--- src/rtl/pipe_pkg.sv ---
// Shared definitions for the elastic pipeline-stage register and its wrappers.
package pipe_pkg;

    localparam int WORD_W       = 32;
    localparam int MEMWB_DATA_W = 5 * WORD_W;

    // Occupancy-coded states: the encoding doubles as the occupancy count.
    typedef enum logic [1:0] {
        ST_EMPTY = 2'd0,
        ST_ONE   = 2'd1,
        ST_TWO   = 2'd2
    } state_e;

endpackage

--- src/rtl/pipe_stage_elastic_if.sv ---
// Upstream/downstream handshake bundle for one elastic stage.
// master = surrounding stages (producer and consumer), slave = the stage itself.
interface pipe_stage_elastic_if
    import pipe_pkg::*;
#(
    parameter int DATA_W = MEMWB_DATA_W,
    parameter int CTRL_W = 1
) ();

    logic              in_valid;
    logic              in_ready;
    logic [DATA_W-1:0] in_data;
    logic [CTRL_W-1:0] in_ctrl;

    logic              out_valid;
    logic              out_ready;
    logic [DATA_W-1:0] out_data;
    logic [CTRL_W-1:0] out_ctrl;

    logic [1:0]        occupancy;

    modport master (
        output in_valid, in_data, in_ctrl, out_ready,
        input  in_ready, out_valid, out_data, out_ctrl, occupancy
    );

    modport slave (
        input  in_valid, in_data, in_ctrl, out_ready,
        output in_ready, out_valid, out_data, out_ctrl, occupancy
    );

endinterface

--- src/rtl/pipe_stage_elastic.sv ---
// Generic handshaked pipeline register with flush and optional 2-entry skid.
// DATA_W/CTRL_W must match the parameters of the connected interface.
//
// state    | meaning
// ---------+-----------------------------------------------
// ST_EMPTY | no entry held, out_valid=0
// ST_ONE   | main entry valid
// ST_TWO   | main and skid entries valid, in_ready=0 (skid only)
module pipe_stage_elastic
    import pipe_pkg::*;
#(
    parameter int DATA_W = MEMWB_DATA_W,
    parameter int CTRL_W = 1,
    parameter int SKID   = 1
) (
    input  logic                 clk,
    input  logic                 reset,
    input  logic                 flush,
    pipe_stage_elastic_if.slave  bus
);

    // Anything other than 0 selects the skid-buffer variant.
    localparam bit SKID_EN = (SKID != 0);

    state_e            state_q, state_d;
    logic              out_valid_q, out_valid_d;
    logic              in_ready_q, in_ready_d;
    logic [DATA_W-1:0] main_data_q, main_data_d;
    logic [CTRL_W-1:0] main_ctrl_q, main_ctrl_d;
    logic [DATA_W-1:0] skid_data_q, skid_data_d;
    logic [CTRL_W-1:0] skid_ctrl_q, skid_ctrl_d;

    logic in_ready;
    logic in_fire;
    logic out_fire;

    // Skid mode breaks the ready path; single-entry mode passes out_ready through.
    assign in_ready = SKID_EN ? in_ready_q : (!out_valid_q || bus.out_ready);
    assign in_fire  = bus.in_valid && in_ready;
    assign out_fire = out_valid_q && bus.out_ready;

    assign bus.in_ready  = in_ready;
    assign bus.out_valid = out_valid_q;
    assign bus.out_data  = main_data_q;
    assign bus.out_ctrl  = main_ctrl_q;
    assign bus.occupancy = state_q;

    // Next-state and entry updates; emptied entries get ctrl cleared so bubbles carry ctrl=0.
    always_comb begin
        state_d     = state_q;
        main_data_d = main_data_q;
        main_ctrl_d = main_ctrl_q;
        skid_data_d = skid_data_q;
        skid_ctrl_d = skid_ctrl_q;

        unique case (state_q)
            ST_EMPTY: begin
                if (in_fire) begin
                    main_data_d = bus.in_data;
                    main_ctrl_d = bus.in_ctrl;
                    state_d     = ST_ONE;
                end
            end
            ST_ONE: begin
                if (in_fire && out_fire) begin
                    main_data_d = bus.in_data;
                    main_ctrl_d = bus.in_ctrl;
                end else if (in_fire && SKID_EN) begin
                    skid_data_d = bus.in_data;
                    skid_ctrl_d = bus.in_ctrl;
                    state_d     = ST_TWO;
                end else if (out_fire) begin
                    main_ctrl_d = '0;
                    state_d     = ST_EMPTY;
                end
            end
            ST_TWO: begin
                if (out_fire) begin
                    main_data_d = skid_data_q;
                    main_ctrl_d = skid_ctrl_q;
                    skid_ctrl_d = '0;
                    state_d     = ST_ONE;
                end
            end
            default: begin
                main_ctrl_d = '0;
                skid_ctrl_d = '0;
                state_d     = ST_EMPTY;
            end
        endcase

        // Flush drops everything including a same-cycle input; payload is left stale.
        if (flush) begin
            state_d     = ST_EMPTY;
            main_data_d = main_data_q;
            skid_data_d = skid_data_q;
            main_ctrl_d = '0;
            skid_ctrl_d = '0;
        end

        out_valid_d = (state_d != ST_EMPTY);
        in_ready_d  = (state_d != ST_TWO);
    end

    // State and entry registers with synchronous reset.
    always_ff @(posedge clk) begin
        if (reset) begin
            state_q     <= ST_EMPTY;
            out_valid_q <= 1'b0;
            in_ready_q  <= 1'b1;
            main_data_q <= '0;
            main_ctrl_q <= '0;
            skid_data_q <= '0;
            skid_ctrl_q <= '0;
        end else begin
            state_q     <= state_d;
            out_valid_q <= out_valid_d;
            in_ready_q  <= in_ready_d;
            main_data_q <= main_data_d;
            main_ctrl_q <= main_ctrl_d;
            skid_data_q <= skid_data_d;
            skid_ctrl_q <= skid_ctrl_d;
        end
    end

endmodule

--- src/flat_wrapper.sv ---
// flat-port wrapper written by rule: the top's interface ports become plain ports
module pipe_stage_elastic_flat import pipe_pkg::*;
#(
    parameter int DATA_W = MEMWB_DATA_W,
    parameter int CTRL_W = 1,
    parameter int SKID   = 1
)
  (clk, reset, flush, bus_in_valid, bus_in_data, bus_in_ctrl, bus_out_ready, bus_in_ready, bus_out_valid, bus_out_data, bus_out_ctrl, bus_occupancy);
  pipe_stage_elastic_if #(.DATA_W(DATA_W), .CTRL_W(CTRL_W)) bus_i ();
  input  logic clk;
  input  logic reset;
  input  logic flush;
  input wire logic [$bits(bus_i.in_valid)-1:0] bus_in_valid;
  input wire logic [$bits(bus_i.in_data)-1:0] bus_in_data;
  input wire logic [$bits(bus_i.in_ctrl)-1:0] bus_in_ctrl;
  input wire logic [$bits(bus_i.out_ready)-1:0] bus_out_ready;
  output wire logic [$bits(bus_i.in_ready)-1:0] bus_in_ready;
  output wire logic [$bits(bus_i.out_valid)-1:0] bus_out_valid;
  output wire logic [$bits(bus_i.out_data)-1:0] bus_out_data;
  output wire logic [$bits(bus_i.out_ctrl)-1:0] bus_out_ctrl;
  output wire logic [$bits(bus_i.occupancy)-1:0] bus_occupancy;
  assign bus_i.in_valid = bus_in_valid;
  assign bus_i.in_data = bus_in_data;
  assign bus_i.in_ctrl = bus_in_ctrl;
  assign bus_i.out_ready = bus_out_ready;
  assign bus_in_ready = bus_i.in_ready;
  assign bus_out_valid = bus_i.out_valid;
  assign bus_out_data = bus_i.out_data;
  assign bus_out_ctrl = bus_i.out_ctrl;
  assign bus_occupancy = bus_i.occupancy;
  pipe_stage_elastic #(.DATA_W(DATA_W), .CTRL_W(CTRL_W), .SKID(SKID)) u_core (.clk(clk), .reset(reset), .flush(flush), .bus(bus_i));
endmodule
--- config.mk ---
export PLATFORM = ihp-sg13g2
export DESIGN_NAME = pipe_stage_elastic_flat
export DESIGN_NICKNAME = d
export VERILOG_FILES = /design/src/rtl/pipe_pkg.sv /design/src/rtl/pipe_stage_elastic_if.sv /design/src/rtl/pipe_stage_elastic.sv /design/src/flat_wrapper.sv
export SDC_FILE = /design/constraint.sdc
export NUM_CORES = 1
export LEC_CHECK = 0
export BUFFER_PORTS_ARGS = -buffer_cell sg13g2_buf_2
export CAP_MARGIN = 20
export CELL_PAD_IN_SITES_DETAIL_PLACEMENT = 1
export CELL_PAD_IN_SITES_GLOBAL_PLACEMENT = 2
export CORE_MARGIN = 24
export CORE_UTILIZATION = 40
export DETAILED_ROUTE_END_ITERATION = 16
export PLACE_DENSITY = 0.85
export SYNTH_ARGS = -nofsm -noshare
export SYNTH_HDL_FRONTEND = slang
export SYNTH_SLANG_ARGS = --single-unit
--- constraint.sdc ---
create_clock -name clk -period 2 [get_ports clk]
set_input_delay 0.4 -clock clk [delete_from_list [all_inputs] [get_ports clk]]
set_output_delay 0.4 -clock clk [all_outputs]
set_load 0.02 [all_outputs]
# Yosys cells after proc, flatten, opt, wreduce, memory -nomap -nowiden
# Index checks and enable logic that the tools add are counted.
# op_classes
n_addsub	0
multipliers	0
n_div	0
n_lt_le_gt_ge	0
n_eq_ne	10
shifts	0
mux	19
n_bitwise	3
n_reduce_logical	11
# ops
operator	count
$mux W160	3
$pmux W160 S3	1
$mux W2	6
$reduce_and A4 Y1	3
$ne A2 B1 Y1 const B	4
$mux W1	6
$pmux W1 S3	2
$pmux W2 S3	1
$reduce_and A5 Y1	1
$ne A2 B2 Y1 const B	2
$logic_and A1 B1 Y1	3
$ne A3 B1 Y1 const B	1
$ne A3 B3 Y1 const B	1
$not A1 Y1	3
$reduce_bool A3 Y1	1
$eq A2 B1 Y1 const B	1
$eq A2 B2 Y1 const B	1
$logic_not A2 Y1	1
$reduce_bool A2 Y1	1
$reduce_or A2 Y1	1
# word_totals
ff_bits	326
latchBits	0
mem_bits_rw	0
mem_bits_ro	0
inputBits	166
wordCells	50
n_memories	0

# Longest topological paths before layout
# logic_depth
ltp_word	7
depth_mapped	9
ltp_nobuf	4

# Worst setup path after synthesis
# No wires, ideal clock.
# synth_timing
kind	input to register
from	in bus_in_valid
to	reg u_core.skid_data_q[14]
setup_ns	0.128
arrival_time_ns	1.135
required_time_ns	1.872
path_slack_ns	0.737
path_stages	8
cell_sequence	nand3b_1 buf_4 nor4_2 buf_8 buf_16 buf_8 nand2_1 a21oi_2
# synth_via
elab_chain_len	4
# synth_lines
element	line_no	source
start: declaration	flat_wrapper.sv:13	input wire logic [$bits(bus_i.in_valid)-1:0] bus_in_valid;
$logic_and A1 B1 Y1 *	pipe_stage_elastic.sv:39	assign in_fire = bus.in_valid && in_ready;
$logic_and A1 B1 Y1	pipe_stage_elastic.sv:65	if (in_fire && out_fire) begin
$not A1 Y1 (no line)	--	
$reduce_and A4 Y1 (no line) *	--	
end signal: assignment	pipe_stage_elastic.sv:121	skid_data_q <= skid_data_d;
end: declaration	pipe_stage_elastic.sv:30	logic [DATA_W-1:0] skid_data_q, skid_data_d;
# Mark *: on every way between the ends. The rest lies on a longest branch, timed or not.
# A chain may end at the register's enable or synchronous reset.

# Final worst setup path
# layout_timing
from	reg u_core.state_q[1] (netlist: u_core.bus.occupancy[1])
to	reg u_core.skid_data_q[114]
# layout_via
elab_chain_len	2
# layout_lines
element	line_no	source
start: declaration	pipe_stage_elastic.sv:25	state_e state_q, state_d;
start signal: assignment	pipe_stage_elastic.sv:116	state_q <= state_d;
$eq A2 B1 Y1	pipe_stage_elastic.sv:56	unique case (state_q)
$reduce_and A4 Y1 (no line)	--	
# Every way passes these cells.

==> key figures <==
Final layout
  – Antenna diodes: 0
  – Final cell count without fillers: 2611
  – Synthesis-to-layout area growth: 25.4%
  – Number of fill cells in the layout: 5151
  – Storage cell area: between 0.015 and 0.02 mm2
  – Ratio of cells with drive above 1 in the final layout: between 10% and 20%
  – Design Area, Final: 0.0384 mm2
  – # nets final: 2771
  – Area of the multi-input gates: 0.0126 mm2

Power and ir drop
  – Max VDD drop: between 0.03 and 0.04 V
  – Leakage: 2280 nW
  – Overall Power: 16.1 mW
  – Pwr dens: 419 mW/mm2

GRT
  – First-pass GRT wire length: 112000 um
  – GRT overflow: 0
  – Largest net degree at the start of global routing: 9
  – Vias in the first global route: ~15000
  – All-Layer GR Usage: 8.97%
  – Initial antenna violation count: 0

Floorplanning
  – Site Rows: 72
  – CORE AREA: 0.0752 mm2
  – Tap Count: 0
  – Die ar.: 0.106 mm2
  – Ports: 331
  – Die height: 325 um
  – Die W: 325 um
  – Initial core utilization: between 40% and 50%

Clocking
  – Post_cts resized: 0
  – CTS tree: built
  – CTS Sinks: 326
  – Hold-fix buffer count after cts: 0
  – Clock Latency Late Sink: approximately 0.34 ns
  – Postcts setup bufs: 0
  – TritonCTS Buffers: 50
  – Clk root buf: buf_8
  – H-tree depth: 3
  – Clock tree buffer depth: 3
  – Worst-path clk slew: 0.03 ns

Drt
  – Vias/cell: 5.29
  – Metal2 wire length: roughly 40000 um
  – Final antenna-violating net count: 0
  – TritonRoute pass-1 iters: 4
  – WL final: 73600 um
  – Residual DRC: 0
  – Highest routed layer: Metal4
  – Metal3 WL: 32900 um
  – Starting DRT DRC Count: 504
  – Routed len/inst: 28.2 um
  – Metal4 WL post-DR: 790 um
  – Vias: between 10000 and 15000

Worst setup path
  – Critical path required time: 2.21 ns
  – RR Endpoint: u_core.skid_data_q[114]$_SDFFE_PP0P_
  – Worst Setup SP: u_core.bus.occupancy[1]$_SDFF_PP0_
  – WS Path Type: reg -> reg
  – Flop2flop setup slack: between 0.2 and 0.25 ns
  – Worst r2r path cells: 8
  – Startpoint Class: flip-flop
  – Nature of the critical path endpoint: flip-flop
  – R2R Path Start: u_core.bus.occupancy[1]$_SDFF_PP0_
  – Critical path fanouts, max: 8
  – Critical Path AT: between 1.5 and 2 ns
  – CP endpoint: u_core.skid_data_q[114]$_SDFFE_PP0P_

Timing
  – Setup violations, final: 0
  – Total negative setup slack: 0 ns
  – Max-fanout violation count: 0
  – Worst rel slew slack: 84.3%
  – Slew Viols, Final: 0
  – RSZ-0062 raised after global routing: false
  – Final hold vios: 0
  – Tmin final: 1.76 ns
  – Slew @ Worst Pin: 0.395 ns
  – Post-Route Skew: between 0.008 and 0.009 ns
  – Fmax achieved: 569 MHz
  – Final Cycle Share: 87.9%

Placed design
  – Placed cells: around 2600
  – Routability-driven placement congestion ratio: 0.547
  – Placed cell area: about 0.036 mm2
  – Final HPWL DP: just under 60000 um
  – I/O Buffers: 330

Synthesis
  – Yosys cell types: 30
  – #FFs+latches synth: 326
  – Synth top area cells: dfrbpq_1 52%, nand2_1 14%, mux2_1 9.5%
  – Ys Warns: 1
  – Mapped Cells: about 1800
  – Syn avg cell area: 17.0 um2
  – Post-synth top area share: 52.1%
  – Dominant cell type by area after synthesis: dfrbpq_1
  – Synth Cell Area: roughly 0.031 mm2
  – Sequential share of the synthesized area: 52.1%

Hold path
  – Hold/Removal Path Class: in -> reg

Outcome
  – Status: finished, final reports clean

Run
  – Max-Cap Viols: 0
==> layer usage <==
metal,up-vias,global-route usage [%]
Metal1,7433,-
Metal3,109,14.6
Metal4,0,0.0516
Metal2,6278,21.9
Metal5,-,0
==> worst max-delay path, cell delays in order, from the launching register on <==
cell,delay [ns]
dfrbpq_1,0.22
nand3b_1,0.31
nor4_2,0.37
buf_8,0.18
buf_8,0.08
buf_1,0.15
buf_2,0.17
nand2_1,0.07
a21oi_1,0.07
==> power by group <==
| group | internal, mW | switching, mW | total (mW) |
|---|---|---|---|
| Clock | 3.80 | 2.01 | 5.81 |
| Combinational | 0.504 | 0.640 | 1.15 |
| Sequential | 9.10 | 0.0733 | 9.17 |
==> area by class of cell <==
cell class | count | area share (%)
clock buffer | 57 | 6.22
clock inverter | 1 | 0.0189
inverter | 2 | 0.0283
multi-input combinational | 1321 | 32.7
sequential | 326 | 41.5
tie | 326 | 6.16
timing repair buffer | 578 | 13.3
==> stage by stage <==
stage	util [%]	hold slack (ns)	worst slack (ns)
after floorplan	-	0.277	0.737
after global placement	47.9	0.283	0.118
after detailed placement	47.9	0.289	0.0205
after CTS	51.1	0.197	0.206
after global routing	51.1	0.190	0.0666
final	51.1	0.239	0.242
==> worst min-delay path by stage <==
| stage | from | endpoint | slack [ns] | depth (start not counted) |
|---|---|---|---|---|
| after CTS | bus_in_data[93] | u_core.skid_data_q[93]$_SDFFE_PP0P_ | 0.20 | 3 |
| after global routing | bus_in_data[147] | u_core.skid_data_q[147]$_SDFFE_PP0P_ | 0.19 | 3 |
| after floorplan | u_core.skid_data_q[100]$_SDFFE_PP0P_ | u_core.skid_data_q[100]$_SDFFE_PP0P_ | 0.28 | 2 |
| after detailed placement | u_core.skid_data_q[28]$_SDFFE_PP0P_ | u_core.skid_data_q[28]$_SDFFE_PP0P_ | 0.29 | 2 |
| after global placement | u_core.skid_data_q[118]$_SDFFE_PP0P_ | u_core.skid_data_q[118]$_SDFFE_PP0P_ | 0.28 | 2 |
| final | bus_in_data[56] | u_core.skid_data_q[56]$_SDFFE_PP0P_ | 0.24 | 3 |
==> cell usage after synthesis (all sizes together) <==
library cell  instances
or4                   1
mux2                160
a22oi                 2
a21oi               324
buf                 149
nor2b               162
nand2b                3
nand3                 1
tiehi                 1
dfrbpq              326
o21ai                 4
and2                  2
nor3                  2
and3                  1
or2                   1
nor4                  2
nand2               646
nand3b                1
nor2                  5
a21o                  3
inv                   2
xor2                  1
==> placed cells by master, fill, tap and decap left out, types with 2 or more instances in the layout <==
cell type | netlist | layout
nand2_1 | 589 | 589
buf_2 | 37 | 361
dfrbpq_1 | 326 | 326
tiehi | 1 | 326
a21oi_1 | 314 | 314
buf_1 | 60 | 196
nor2b_1 | 162 | 162
mux2_1 | 160 | 160
nand2_2 | 57 | 57
buf_16 | 11 | 48
buf_8 | 26 | 23
a21oi_2 | 10 | 10
buf_4 | 15 | 7
nor2_1 | 4 | 4
o21ai_1 | 4 | 4
nand2b_1 | 3 | 3
a21o_1 | 3 | 3
inv_1 | 2 | 2
and2_1 | 2 | 2
a22oi_1 | 2 | 2
nor3_1 | 2 | 2
==> sequential cells by signal (all words and copies together), names as in the netlist <==
register	flops
u_core.bus.occupancy	2
u_core.bus.in_ready	1
u_core.skid_ctrl_q	1
u_core.skid_data_q	160
u_core.bus.out_valid	1
u_core.bus.out_data	160
u_core.bus.out_ctrl	1
==> kinds of logic (layout without fill, tap and decap cells) <==
family | after synthesis | after routing | synth area share [%]
simple gates | 827 | 827 | 21.4
compound gates | 333 | 333 | 10.1
flops | 326 | 326 | 52.1
mux | 160 | 160 | 9.47
buf+inv | 151 | 638 | 6.89
other cells | 1 | 326 | 0.0237
xor+xnor | 1 | 1 | 0.0473
Note: power is estimated with default switching activity, not from simulation.
